### config.mk
export PLATFORM = asap7
export DESIGN_NAME = checkpoint_ctrl
export DESIGN_NICKNAME = d
export VERILOG_FILES = /design/src/rtl/checkpoint_ctrl.sv
export SDC_FILE = /design/constraint.sdc
export NUM_CORES = 1
export LEC_CHECK = 0
export BUFFER_PORTS_ARGS = -buffer_cell BUFx2_ASAP7_75t_R
export CORE_UTILIZATION = 61
export CORNER = TC
export DETAILED_ROUTE_END_ITERATION = 8
export PLACE_DENSITY = 0.83
export SKIP_LAST_GASP = 1
export SLEW_MARGIN = 20
export SYNTH_ARGS = -nofsm -noshare
export SYNTH_HDL_FRONTEND = slang
export SYNTH_SLANG_ARGS = --single-unit
### constraint.sdc
# times in ps, capacitances in fF
create_clock -name clk -period 660 [get_ports clk]
set_input_delay 0 -clock clk [delete_from_list [all_inputs] [get_ports clk]]
set_output_delay 0 -clock clk [all_outputs]
set_load 10 [all_outputs]
### src/rtl/checkpoint_ctrl.sv
`default_nettype none
// ============================================================================
// Module   : checkpoint_ctrl
// Purpose  : Branch checkpoint initiator: allocates shadow pages in a circular
//            queue, pulses save/restore to the free list, retires in order.
// Revision : 1.0 - initial release
// ============================================================================
module checkpoint_ctrl #(
    parameter int NUM_PAGES = 8,
    parameter int PAGE_W    = 3
) (
    input  logic              clk,
    input  logic              reset,
    input  logic              br_valid,
    output logic              br_ready,
    output logic [PAGE_W-1:0] br_page,
    input  logic              resolve_valid,
    input  logic [PAGE_W-1:0] resolve_page,
    input  logic              resolve_mispredict,
    output logic              save_state,
    output logic [PAGE_W-1:0] save_page,
    output logic              restore_state,
    output logic [PAGE_W-1:0] restore_page,
    output logic              busy,
    output logic [PAGE_W:0]   free_count
);

    localparam logic [PAGE_W:0] c_NUM_PAGES = (PAGE_W+1)'(NUM_PAGES);

    logic [PAGE_W:0]        r_head;
    logic [PAGE_W:0]        r_tail;
    logic [NUM_PAGES-1:0]   r_alloc;
    logic [NUM_PAGES-1:0]   r_resolved;
    logic                   r_save_state;
    logic [PAGE_W-1:0]      r_save_page;
    logic                   r_restore_state;
    logic [PAGE_W-1:0]      r_restore_page;
    logic [PAGE_W:0]        r_free_count;

    logic [PAGE_W:0]        w_occupied;
    logic [PAGE_W-1:0]      w_tail_idx;
    logic [PAGE_W-1:0]      w_head_idx;
    logic                   w_mis_req;
    logic                   w_alloc_fire;
    logic                   w_res_hit;
    logic                   w_mis;
    logic                   w_good;
    logic [PAGE_W-1:0]      w_mis_off;
    logic                   w_retire;
    logic [PAGE_W:0]        w_head_nxt;
    logic [PAGE_W:0]        w_tail_nxt;
    logic [NUM_PAGES-1:0]   w_alloc_nxt;
    logic [NUM_PAGES-1:0]   w_resolved_nxt;
    logic [PAGE_W:0]        w_free_nxt;

    assign w_occupied   = r_head - r_tail;
    assign w_tail_idx   = r_tail[PAGE_W-1:0];
    assign w_head_idx   = r_head[PAGE_W-1:0];
    assign w_mis_req    = resolve_valid && resolve_mispredict;
    assign br_ready     = (w_occupied < c_NUM_PAGES) && !r_restore_state && !w_mis_req;
    assign br_page      = w_head_idx;
    assign w_alloc_fire = br_valid && br_ready;
    assign w_res_hit    = resolve_valid && r_alloc[resolve_page];
    assign w_mis        = w_res_hit && resolve_mispredict;
    assign w_good       = w_res_hit && !resolve_mispredict;
    // Distance of the mispredicted page from the oldest live page.
    assign w_mis_off    = resolve_page - w_tail_idx;
    // A mispredict of the tail page empties the queue, so it must not also retire.
    assign w_retire     = (w_occupied != '0) && r_resolved[w_tail_idx]
                          && !(w_mis && (w_mis_off == '0));

    always_comb begin
        w_alloc_nxt    = r_alloc;
        w_resolved_nxt = r_resolved;
        w_head_nxt     = r_head;
        w_tail_nxt     = r_tail;

        if (w_retire) begin
            w_alloc_nxt[w_tail_idx]    = 1'b0;
            w_resolved_nxt[w_tail_idx] = 1'b0;
            w_tail_nxt                 = r_tail + 1'b1;
        end

        if (w_good) begin
            w_resolved_nxt[resolve_page] = 1'b1;
        end

        if (w_mis) begin
            w_head_nxt = r_tail + {1'b0, w_mis_off};
            for (int i = 0; i < NUM_PAGES; i++) begin
                if (PAGE_W'(PAGE_W'(i) - w_tail_idx) >= w_mis_off) begin
                    w_alloc_nxt[i]    = 1'b0;
                    w_resolved_nxt[i] = 1'b0;
                end
            end
        end

        if (w_alloc_fire) begin
            w_alloc_nxt[w_head_idx]    = 1'b1;
            w_resolved_nxt[w_head_idx] = 1'b0;
            w_head_nxt                 = r_head + 1'b1;
        end
    end

    assign w_free_nxt = c_NUM_PAGES - (w_head_nxt - w_tail_nxt);

    always_ff @(posedge clk or negedge reset) begin
        if (!reset) begin
            r_head          <= '0;
            r_tail          <= '0;
            r_alloc         <= '0;
            r_resolved      <= '0;
            r_save_state    <= 1'b0;
            r_save_page     <= '0;
            r_restore_state <= 1'b0;
            r_restore_page  <= '0;
            r_free_count    <= c_NUM_PAGES;
        end else begin
            r_head          <= w_head_nxt;
            r_tail          <= w_tail_nxt;
            r_alloc         <= w_alloc_nxt;
            r_resolved      <= w_resolved_nxt;
            r_save_state    <= w_alloc_fire;
            r_restore_state <= w_mis;
            r_free_count    <= w_free_nxt;
            if (w_alloc_fire) begin
                r_save_page <= w_head_idx;
            end
            if (w_mis) begin
                r_restore_page <= resolve_page;
            end
        end
    end

    assign save_state    = r_save_state;
    assign save_page     = r_save_page;
    assign restore_state = r_restore_state;
    assign restore_page  = r_restore_page;
    assign busy          = r_restore_state;
    assign free_count    = r_free_count;

endmodule
`default_nettype wire

## Yosys cells after proc, flatten, opt, wreduce, memory -nomap -nowiden

Index checks and enable logic that the tools add are counted.

| word-level totals | value |
|---|---|
| bits in registers | 36 |
| input bits | 8 |
| output and inout bits | 17 |
| logic and storage cells | 101 |

| operators by class | value |
|---|---|
| add/subtract/negate cells | 15 |
| $lt $le $gt $ge | 15 |
| muxes and demuxes | 36 |
| bitwise logic cells | 7 |
| reductions and logical operators | 19 |

Operators by type and width:

| operator | count |
|---|---|
| $mux W8 | 7 |
| $and A8 B8 Y8 | 3 |
| $ge A3 B3 Y1 | 8 |
| $mux W1 | 21 |
| $not A8 Y8 | 2 |
| $or A8 B8 Y8 | 2 |
| $logic_and A1 B1 Y1 | 13 |
| $lt A3 B4 Y1 const B | 3 |
| $mux W4 | 3 |
| $sub A3 B3 Y3 const A | 4 |
| $demux W1 S3 | 3 |
| $ge A3 B1 Y1 const B | 3 |
| $add A4 B1 Y4 const B | 2 |
| $sub A4 B4 Y4 | 2 |
| $bmux W1 S3 | 2 |
| $sub A1 B3 Y3 const A | 2 |
| $sub A2 B3 Y3 const A | 2 |
| $add A4 B3 Y4 | 1 |
| $logic_not A1 Y1 | 4 |
| $lt A4 B4 Y1 const B | 1 |
| $reduce_bool A4 Y1 | 1 |
| $sub A4 B4 Y4 const A | 1 |
| $logic_not A3 Y1 | 1 |
| $sub A3 B3 Y3 | 1 |

## Depth between registers and ports, before layout

Gate-level depths: netlist of run 1.

| depth | value |
|---|---|
| depth after elaboration | 14 |
| mapped depth | 16 |
| gate-level depth less buffers | 14 |

## Worst setup path after synthesis of run 1

OpenSTA, ideal clock, no wires.

| path | value |
|---|---|
| path type | reg2reg |
| start point | reg r_tail[0] |
| end point | reg r_free_count[3], in the netlist free_count[3] |
| setup time | 23.7 ps |
| data arrival time | 469.0 ps |
| data required time | 636.3 ps |
| slack | 167.3 ps |
| cell stages (with the launch flop) | 15 |
| path buffers | 0 |
| period minus slack after synthesis | 492.7 ps |
| path through | DFFASRHQNx1 INVx3 AO21x1 OA21x2 AND4x1 OR3x1 INVx2 AO32x1 OA21x2 OA21x2 AO21x1 FAx1 XOR2x2 XNOR2x2 XNOR2x1 |

| between the ends | value |
|---|---|
| word-level cells in the longest chain between the ends | 8 |
| elaborated cells between the ends (all ways) | 21 |
| those cells by class | add/sub: 6; order compare: 1; mux: 5; reduce/logical: 9 |

RTL lines:

| item | RTL line | RTL |
|---|---|---|
| from (decl) | 31 | `logic [PAGE_W:0] r_tail;` |
| from (signal assigned) | 120 | `r_tail <= w_tail_nxt;` |
| $sub A4 B4 Y4 or $sub A3 B3 Y3 (tied branches) | 56, 67 |  |
| $lt A4 B4 Y1 or $logic_not A3 Y1 (tied branches) | 60, 70 |  |
| $logic_and A1 B1 Y1, on equally long branches | 60, 70 |  |
| $logic_and A1 B1 Y1 or $logic_not A1 Y1 (tied branches) | 60, 70 |  |
| $logic_and A1 B1 Y1, on equally long branches | 62, 70 |  |
| $mux W4, on equally long branches | 98, 78 |  |
| $sub A4 B4 Y4 (*) (2 in a row) | 105 | `assign w_free_nxt = c_NUM_PAGES - (w_head_nxt - w_tail_nxt);` |
| named net w_free_nxt[3] | 54 | `logic [PAGE_W:0] w_free_nxt;` |
| to (signal assigned) | 117 | `r_free_count <= c_NUM_PAGES;` |
| to (signal assigned) | 125 | `r_free_count <= w_free_nxt;` |
| to (decl) | 38 | `logic [PAGE_W:0] r_free_count;` |

Mark *: on every way through the listed nets, which the timed path passes. The rest lies on a longest branch. The select of a mux whose other input is x is not followed.
A chain may end at the register's enable or synchronous reset.

## Worst setup path after layout of run 1

| path | value |
|---|---|
| start point | reg r_head[2] |
| end point | reg r_free_count[3], in the netlist free_count[3] |

| between the ends | value |
|---|---|
| word-level cells in the longest chain between the ends | 8 |
| elaborated cells between the ends (all ways) | 14 |
| those cells by class | add/sub: 4; order compare: 1; mux: 3; reduce/logical: 6 |

RTL lines:

| item | RTL line | RTL |
|---|---|---|
| from (decl) | 30 | `logic [PAGE_W:0] r_head;` |
| from (signal assigned) | 119 | `r_head <= w_head_nxt;` |
| $sub A4 B4 Y4 | 56 | `assign w_occupied = r_head - r_tail;` |
| $lt A4 B4 Y1 | 60 | `assign br_ready = (w_occupied < c_NUM_PAGES) && !r_restore_state && !w_mis_req;` |
| $logic_and A1 B1 Y1 (2 in a row) | 60 |  |
| $logic_and A1 B1 Y1 | 62 | `assign w_alloc_fire = br_valid && br_ready;` |
| $mux W4 | 98 | `if (w_alloc_fire) begin` |
| $sub A4 B4 Y4 (*) (2 in a row) | 105 |  |
| named net w_free_nxt[3] | 54 |  |

Mark *: on every way through the listed nets, which the timed path passes. The rest lies on a longest branch.

==> results.py, run 1 <==
metrics = {
    "floorplanning": {
        "die_x_um": 10.3,
        "dieArea_sq_um": 106,
        "ios": 25,
        "std_cell_rows": 30,
        "initial_core_util": 0.626,
        "core_sq_um": 66.9,
        "die_y_um": 10.3,
    },
    "sta": {
        "period_minus_slack_ps": 545,
        "setup_viol": 0,
        "fmax_mhz": 1840,
        "maxSlewViolCount": 0,
        "fin_crit_sh": 0.825,
        "finalSetupTns_ps": 0,
        "fin_skew_ps": 4.98,
        "fin_ws_ps": 115,
        "slew_headroom": 0.520,
        "worst_pin_slew_ps": 154,
        "rsz0062_at_grt": "false",
        "hold_viol_final": 0,
    },
    "synth": {
        "syn_inst": 327,
        "synthArstFlopShare": 1.00,
        "ys_ff_latch": 36,
        "synth_compound_area_frac": 0.269,
        "synthAdderAreaFrac": 0.0129,
        "synth_cell_types": 45,
        "synthSimpleGateAreaFrac": 0.247,
        "synth_comb_area_leader": "compound AO/OA/AOI/OAI gates",
        "ys_seq_area_frac": 0.326,
        "synth_xor_area_frac": 0.0424,
        "synth-main-ff-cell": "DFFASRHQNx1",
        "yosys_warnings": 1,
        "avgSynthCellArea_sq_um": 0.128,
        "synthesis.area_sq_um": 41.9,
    },
    "pwr": {
        "max-vdd-ir-drop_mv": 3.26,
        "clkPwrFrac": 0.061,
        "seqPwrFrac": 0.222,
        "switchingPower_uw": 296,
        "intPower_uw": 312,
        "power_density_nw_per_um2": 13100,
        "swShare": 0.487,
        "combPwrFrac": 0.717,
        "p_leak_nw": 30.8,
    },
    "clocking": {
        "cts.path.max_buffers": 2,
        "h-tree-depth": 2,
        "cts_resized": 0,
        "cts_tree": "done",
        "clk_latency_ps": 53,
        "cts.reportedPaths.clkPinSlew_ps": 36,
        "cts.sinks": 36,
        "cts_inserted_buffers": 5,
        "cts_root_buffer": "BUFx2",
    },
    "route": {
        "first_pass_iters": 4,
        "vias": 3237,
        "drt-total-wl_um": 882,
        "drt_iter0_drc": 135,
        "vias_per_cell": 7.29,
        "drc": 0,
        "postRouteAntennaNets": 0,
        "wl_per_cell_um": 1.99,
    },
    "layout": {
        "syn_to_final_growth_pct": 11.0,
        "multi_input_area_sq_um": 24.0,
        "fin_util": 0.695,
        "post-route-cell-area_sq_um": 46.5,
        "layout_common_cells": "41 x INVx1, 38 x BUFx2, 36 x DFFASRHQNx1, 36 x TIEHIx1, 24 x NAND2x1",
        "diodes": 0,
        "nFillCells": 391,
        "nets": 393,
        "seqCellArea_sq_um": 13.6,
        "mostFrequentLayoutCell": "INVx1",
        "drive_gt1_frac": 0.362,
    },
    "placement": {
        "gp_congestion": 0.560,
        "hpwl_um": 674,
        "dpl_cell_area_sq_um": 45.2,
        "pre_cts_ws_ps": 124,
        "io_buffers": 24,
    },
    "global_route": {
        "grt_pass1_vias": 2927,
        "grt_max_degree": 36,
        "grt_pass1_wl_um": 1430,
        "grt-ovfl-total": 0,
        "grt_use_total": 0.103,
    },
    "setup_path": {
        "r2r_setup_slack_ps": 115,
        "crit_slowest_cell": "DFFASRHQNx1",
        "cp_common_cell": "OA21x2",
        "worstSetupPathType": "reg2reg",
        "cp_slowest_stage_delay_ps": 101,
        "cp.required_ps": 700,
        "crit_chain": "INVx4, NAND2x1, OA22x2, AND4x1, OR3x1, INVx2, AO32x1, OA21x2, OA21x2, AO21x1, FAx1, XOR2x2, XNOR2x2, XNOR2x1",
        "cp_top_family": "compound AO/OA/AOI/OAI gates",
        "critPathMaxFanout": 13,
        "crit_arrival_ps": 585,
        "cp-start-kind": "register",
        "path_buf_inv": 2,
        "worstSetupEndpointType": "register",
    },
    "run_status": {
        "outcome": "complete, no violations",
    },
    "min_path": {
        "min_path_type": "in2reg",
    },
    "job": {
        "maxCapViolCount": 0,
    },
}
[power by group through the flow]
stage               sequential [mW]  combinational (mW)  clock (mW)
finish                        0.135               0.436      0.0371
global route                  0.137               0.450      0.0389
CTS                           0.135               0.433      0.0376
detailed placement            0.137               0.431           0
global placement              0.136               0.428           0
floorplan                     0.127               0.399           0
[final timing paths]
| kind | start | end | cells after the start |
|---|---|---|---|
| worst max-delay path | r_head[2] | free_count[3] | 14 |
| worst min-delay path | resolve_valid | restore_page[2] | 4 |
| worst max register to register | r_head[2] | free_count[3] | 14 |
| worst min register to register | restore_page[1] | restore_page[1] | 2 |
| max in group asynchronous | reset | r_alloc[4] | 6 |
| min in group asynchronous | reset | free_count[3] | 6 |
[layer usage]
layer,wire length [um],track usage,vias up
M1,-,-,1202
M2,294,0.241,1729
M3,446,0.212,288
M4,123,0.0243,18
M5,18,0.0202,0
M6,0,0,0
M7,0,0,-
[Yosys cell counts (6+ instances only)]
| library cell | number | area, sq um |
|---|---|---|
| AND2x2 | 23 | 2.01 |
| AND3x1 | 12 | 1.05 |
| AND4x1 | 6 | 0.612 |
| AO21x1 | 15 | 1.31 |
| AO32x1 | 15 | 1.75 |
| BUFx2 | 16 | 1.17 |
| DFFASRHQNx1 | 36 | 13.6 |
| INVx1 | 41 | 1.79 |
| NAND2x1 | 24 | 2.10 |
| NOR2x1 | 13 | 1.14 |
| OA211x2 | 14 | 1.63 |
| OA21x2 | 20 | 2.04 |
| OR2x2 | 8 | 0.700 |
| OR3x1 | 18 | 1.57 |
| XNOR2x2 | 6 | 0.962 |
[stage by stage]
| stage | std cells | hold slack (ps) | total power, mW |
|---|---|---|---|
| 6_report | 444 | 1.36 | 0.608 |
| 5_1_grt | 444 | 2.08 | 0.626 |
| 4_1_cts | 443 | 0.502 | 0.605 |
| 3_5_place_dp | 428 | 32.9 | 0.568 |
| 3_3_place_gp | 428 | 33.4 | 0.564 |
| 2_1_floorplan | 362 | -26.7 | 0.526 |
[timing repair]
item	4_1_cts	5_1_grt
setup endpoints to repair	0	0
hold endpoints to repair	37	1
hold buffers	7	1
setup buffers	0	0
[flip-flops by register name, summed over array words and instances (netlist names)]
signal        cells
r_alloc           8
r_resolved        8
free_count        4
r_head            4
r_tail            4
restore_page      3
save_page         3
busy              1
save_state        1
[kinds of logic after synthesis]
kind of cell / after synthesis
xor gates and xnor gates: 11
and+or+nand+nor: 113
DFF: 36
adders and majority gates: 3
buffers and inverters: 69
other: 1
AOI/OAI and AO/OA: 94
[tightest hold or removal path: stages]
cell and delay, ps:
BUFx2 16, NAND2x1 13, OR3x1 29, OA21x2 16
[cell type report]
cell class,instances,area share
timing repair buffer,35,0.0558
multi-input combinational,221,0.515
sequential,36,0.293
tie,36,0.0339
inverter,48,0.0492
clock inverter,1,0.00188
clock buffer,7,0.0132
tap,60,0.0376
Note: power is estimated with default switching activity, not from simulation.
==> run 2, diff against run 1 <==
--- a/config.mk
+++ b/config.mk
@@ -6,10 +6,10 @@
 export NUM_CORES = 1
 export LEC_CHECK = 0
 export BUFFER_PORTS_ARGS = -buffer_cell BUFx2_ASAP7_75t_R
-export CORE_UTILIZATION = 61
+export CORE_UTILIZATION = 55
 export CORNER = TC
 export DETAILED_ROUTE_END_ITERATION = 8
-export PLACE_DENSITY = 0.83
+export PLACE_DENSITY = 0.79
 export SKIP_LAST_GASP = 1
 export SLEW_MARGIN = 20
 export SYNTH_ARGS = -nofsm -noshare
==> constraint.sdc (replaced) <==
# times in ps, capacitances in fF
create_clock -name clk -period 460 [get_ports clk]
set_input_delay 0 -clock clk [delete_from_list [all_inputs] [get_ports clk]]
set_output_delay 0 -clock clk [all_outputs]
set_load 10 [all_outputs]
==> run 2 against run 1 <==
  * The flow now finishes with violations (negative setup slack)
  * Combinational power grew 65%
  * Via count rose by 8.1%
  * Count of clock-buffer cells in the layout decreased by 1
  * Register-to-register slack got worse by 130 ps
  * Total power up 58%
  * Critical path type unchanged
==> results.py, run 2 (synthesis results as in run 1) <==
metrics = {
    "clocking": {
        "cts.reportedPaths.clkPinSlew_ps": 40,
        "h-tree-depth": 2,
        "cts.sinks": 36,
        "cts_root_buffer": "BUFx2",
        "cts_tree": "done",
        "cts_inserted_buffers": 5,
        "cts.path.max_buffers": 2,
        "clk_latency_ps": 56,
    },
    "placement": {
        "pre_cts_ws_ps": -20.4,
        "io_buffers": 24,
        "dp_cells": 472,
        "dpl_cell_area_sq_um": 48.9,
        "gp_congestion": 0.612,
        "hpwl_um": 707,
    },
    "sta": {
        "maxSlewViolCount": 0,
        "setup_viol": 1,
        "fin_ws_ps": -13.7,
        "rsz0062_at_grt": "true",
        "fmax_mhz": 2110,
        "fin_skew_ps": 6.85,
        "hold_viol_final": 0,
        "fin_crit_sh": 1.03,
        "fin_hold_ws_ps": 8.48,
        "finalSetupTns_ps": -13.7,
        "slew_headroom": 0.519,
        "period_minus_slack_ps": 474,
        "worst_pin_slew_ps": 154,
    },
    "pwr": {
        "power_uw": 960,
        "switchingPower_uw": 441,
        "power_density_nw_per_um2": 18900,
        "max-vdd-ir-drop_mv": 5.39,
        "seqPwrFrac": 0.193,
        "p_leak_nw": 36.9,
        "combPwrFrac": 0.749,
        "clkPwrFrac": 0.058,
        "swShare": 0.460,
        "intPower_uw": 518,
    },
    "floorplanning": {
        "ios": 25,
        "die_y_um": 10.7,
        "core_sq_um": 75.1,
        "initial_core_util": 0.558,
        "die_x_um": 10.7,
        "std_cell_rows": 32,
        "dieArea_sq_um": 115,
    },
    "setup_path": {
        "crit_arrival_ps": 516,
        "worstSetupPathType": "reg2reg",
        "crit_chain": "INVx4, AO21x2, OA22x2, AND4x1, OR3x1, INVx2, AO32x1, OA21x2, OA21x2, AO21x1, FAx1, XOR2x2, XNOR2x2, XNOR2x1",
        "cp-start-kind": "register",
        "critPathMaxFanout": 5,
        "cp_common_cell": "OA21x2",
        "cp_top_family": "compound AO/OA/AOI/OAI gates",
        "crit_slowest_cell": "DFFASRHQNx1",
        "path_buf_inv": 2,
        "cp_slowest_stage_delay_ps": 91,
        "worstSetupEndpointType": "register",
        "cp.required_ps": 503,
    },
    "job": {
        "maxCapViolCount": 0,
    },
    "layout": {
        "post-route-cell-area_sq_um": 50.9,
        "mostFrequentLayoutCell": "BUFx3",
        "nFillCells": 403,
        "nets": 440,
        "drive_gt1_frac": 0.436,
        "seqCellArea_sq_um": 13.6,
        "syn_to_final_growth_pct": 21.3,
        "final_cells": 495,
        "multi_input_area_sq_um": 24.0,
        "diodes": 0,
        "layout_common_cells": "44 x BUFx3, 41 x INVx1, 41 x BUFx2, 36 x DFFASRHQNx1, 36 x TIEHIx1",
        "fin_util": 0.677,
        "largestRegisters": "r_alloc x8, r_resolved x8",
    },
    "min_path": {
        "min_path_type": "in2async",
    },
    "global_route": {
        "grt_max_degree": 36,
        "grt_use_total": 0.101,
        "grt_pass1_vias": 3153,
        "grt-ovfl-total": 0,
        "grt_pass1_wl_um": 1470,
    },
    "route": {
        "first_pass_iters": 4,
        "m2Wirelength_um": 298,
        "wl_per_cell_um": 1.86,
        "drt_iter0_drc": 64,
        "wl_m4_um": 123,
        "drt-total-wl_um": 919,
        "wl_m3_um": 474,
        "vias": 3500,
        "vias_per_cell": 7.07,
        "drc": 0,
        "postRouteAntennaNets": 0,
    },
    "run_status": {
        "violations": "negative setup slack",
        "outcome": "complete, but fails checks",
    },
}
-- run 2: area by class of cell --
type                    count  area share
clock buffers               6      0.0112
clock inverters             2     0.00315
inverters                  48      0.0450
multi-input cells         221       0.472
flip-flops and latches     36       0.268
well taps                  64      0.0367
tie cells                  36      0.0310
repair buffers             82       0.133
-- run 2: tightest hold or removal path: stages --
cell,delay (ps)
BUFx2,14
BUFx2,16
BUFx2,15
BUFx2,16
BUFx2,17
BUFx2,20
-- run 2: worst paths after layout --
path | startpoint | endpoint | slack (ps) | depth (start not counted)
setup / recovery | r_tail[2] | free_count[3] | -14 | 14
hold / removal | reset | free_count[3] | 8 | 6
setup reg to reg | r_tail[2] | free_count[3] | -14 | 14
hold reg to reg | restore_page[1] | restore_page[1] | 68 | 2
max in group asynchronous | reset | r_resolved[1] | 372 | 6
min in group clk | resolve_page[2] | r_resolved[2] | 12 | 5
-- run 2: layer usage --
layer / GRT usage / part of all wire / vias up
M7: 0 / 0 / -
M6: 0 / 0 / 0
M5: 0.0235 / 0.025 / 0
M4: 0.0222 / 0.13 / 26
M3: 0.218 / 0.52 / 270
M2: 0.227 / 0.32 / 1908
M1: - / - / 1296
-- run 2: power by group through the flow --
stage	Sequential (mW)	Combinational, mW	Clock, mW
2_1_floorplan	0.183	0.573	0
6_report	0.185	0.719	0.0559
4_1_cts	0.185	0.716	0.0569
3_3_place_gp	0.187	0.695	0
3_5_place_dp	0.188	0.702	0
5_1_grt	0.187	0.744	0.0589
-- run 2: timing repair --
item	CTS	global route
setup buffers	3	0
endpoints found under the hold margin	43	0
hold buffers	12	0
setup endpoints to repair	1	1
pin swaps	6	0
resized for setup	5	0
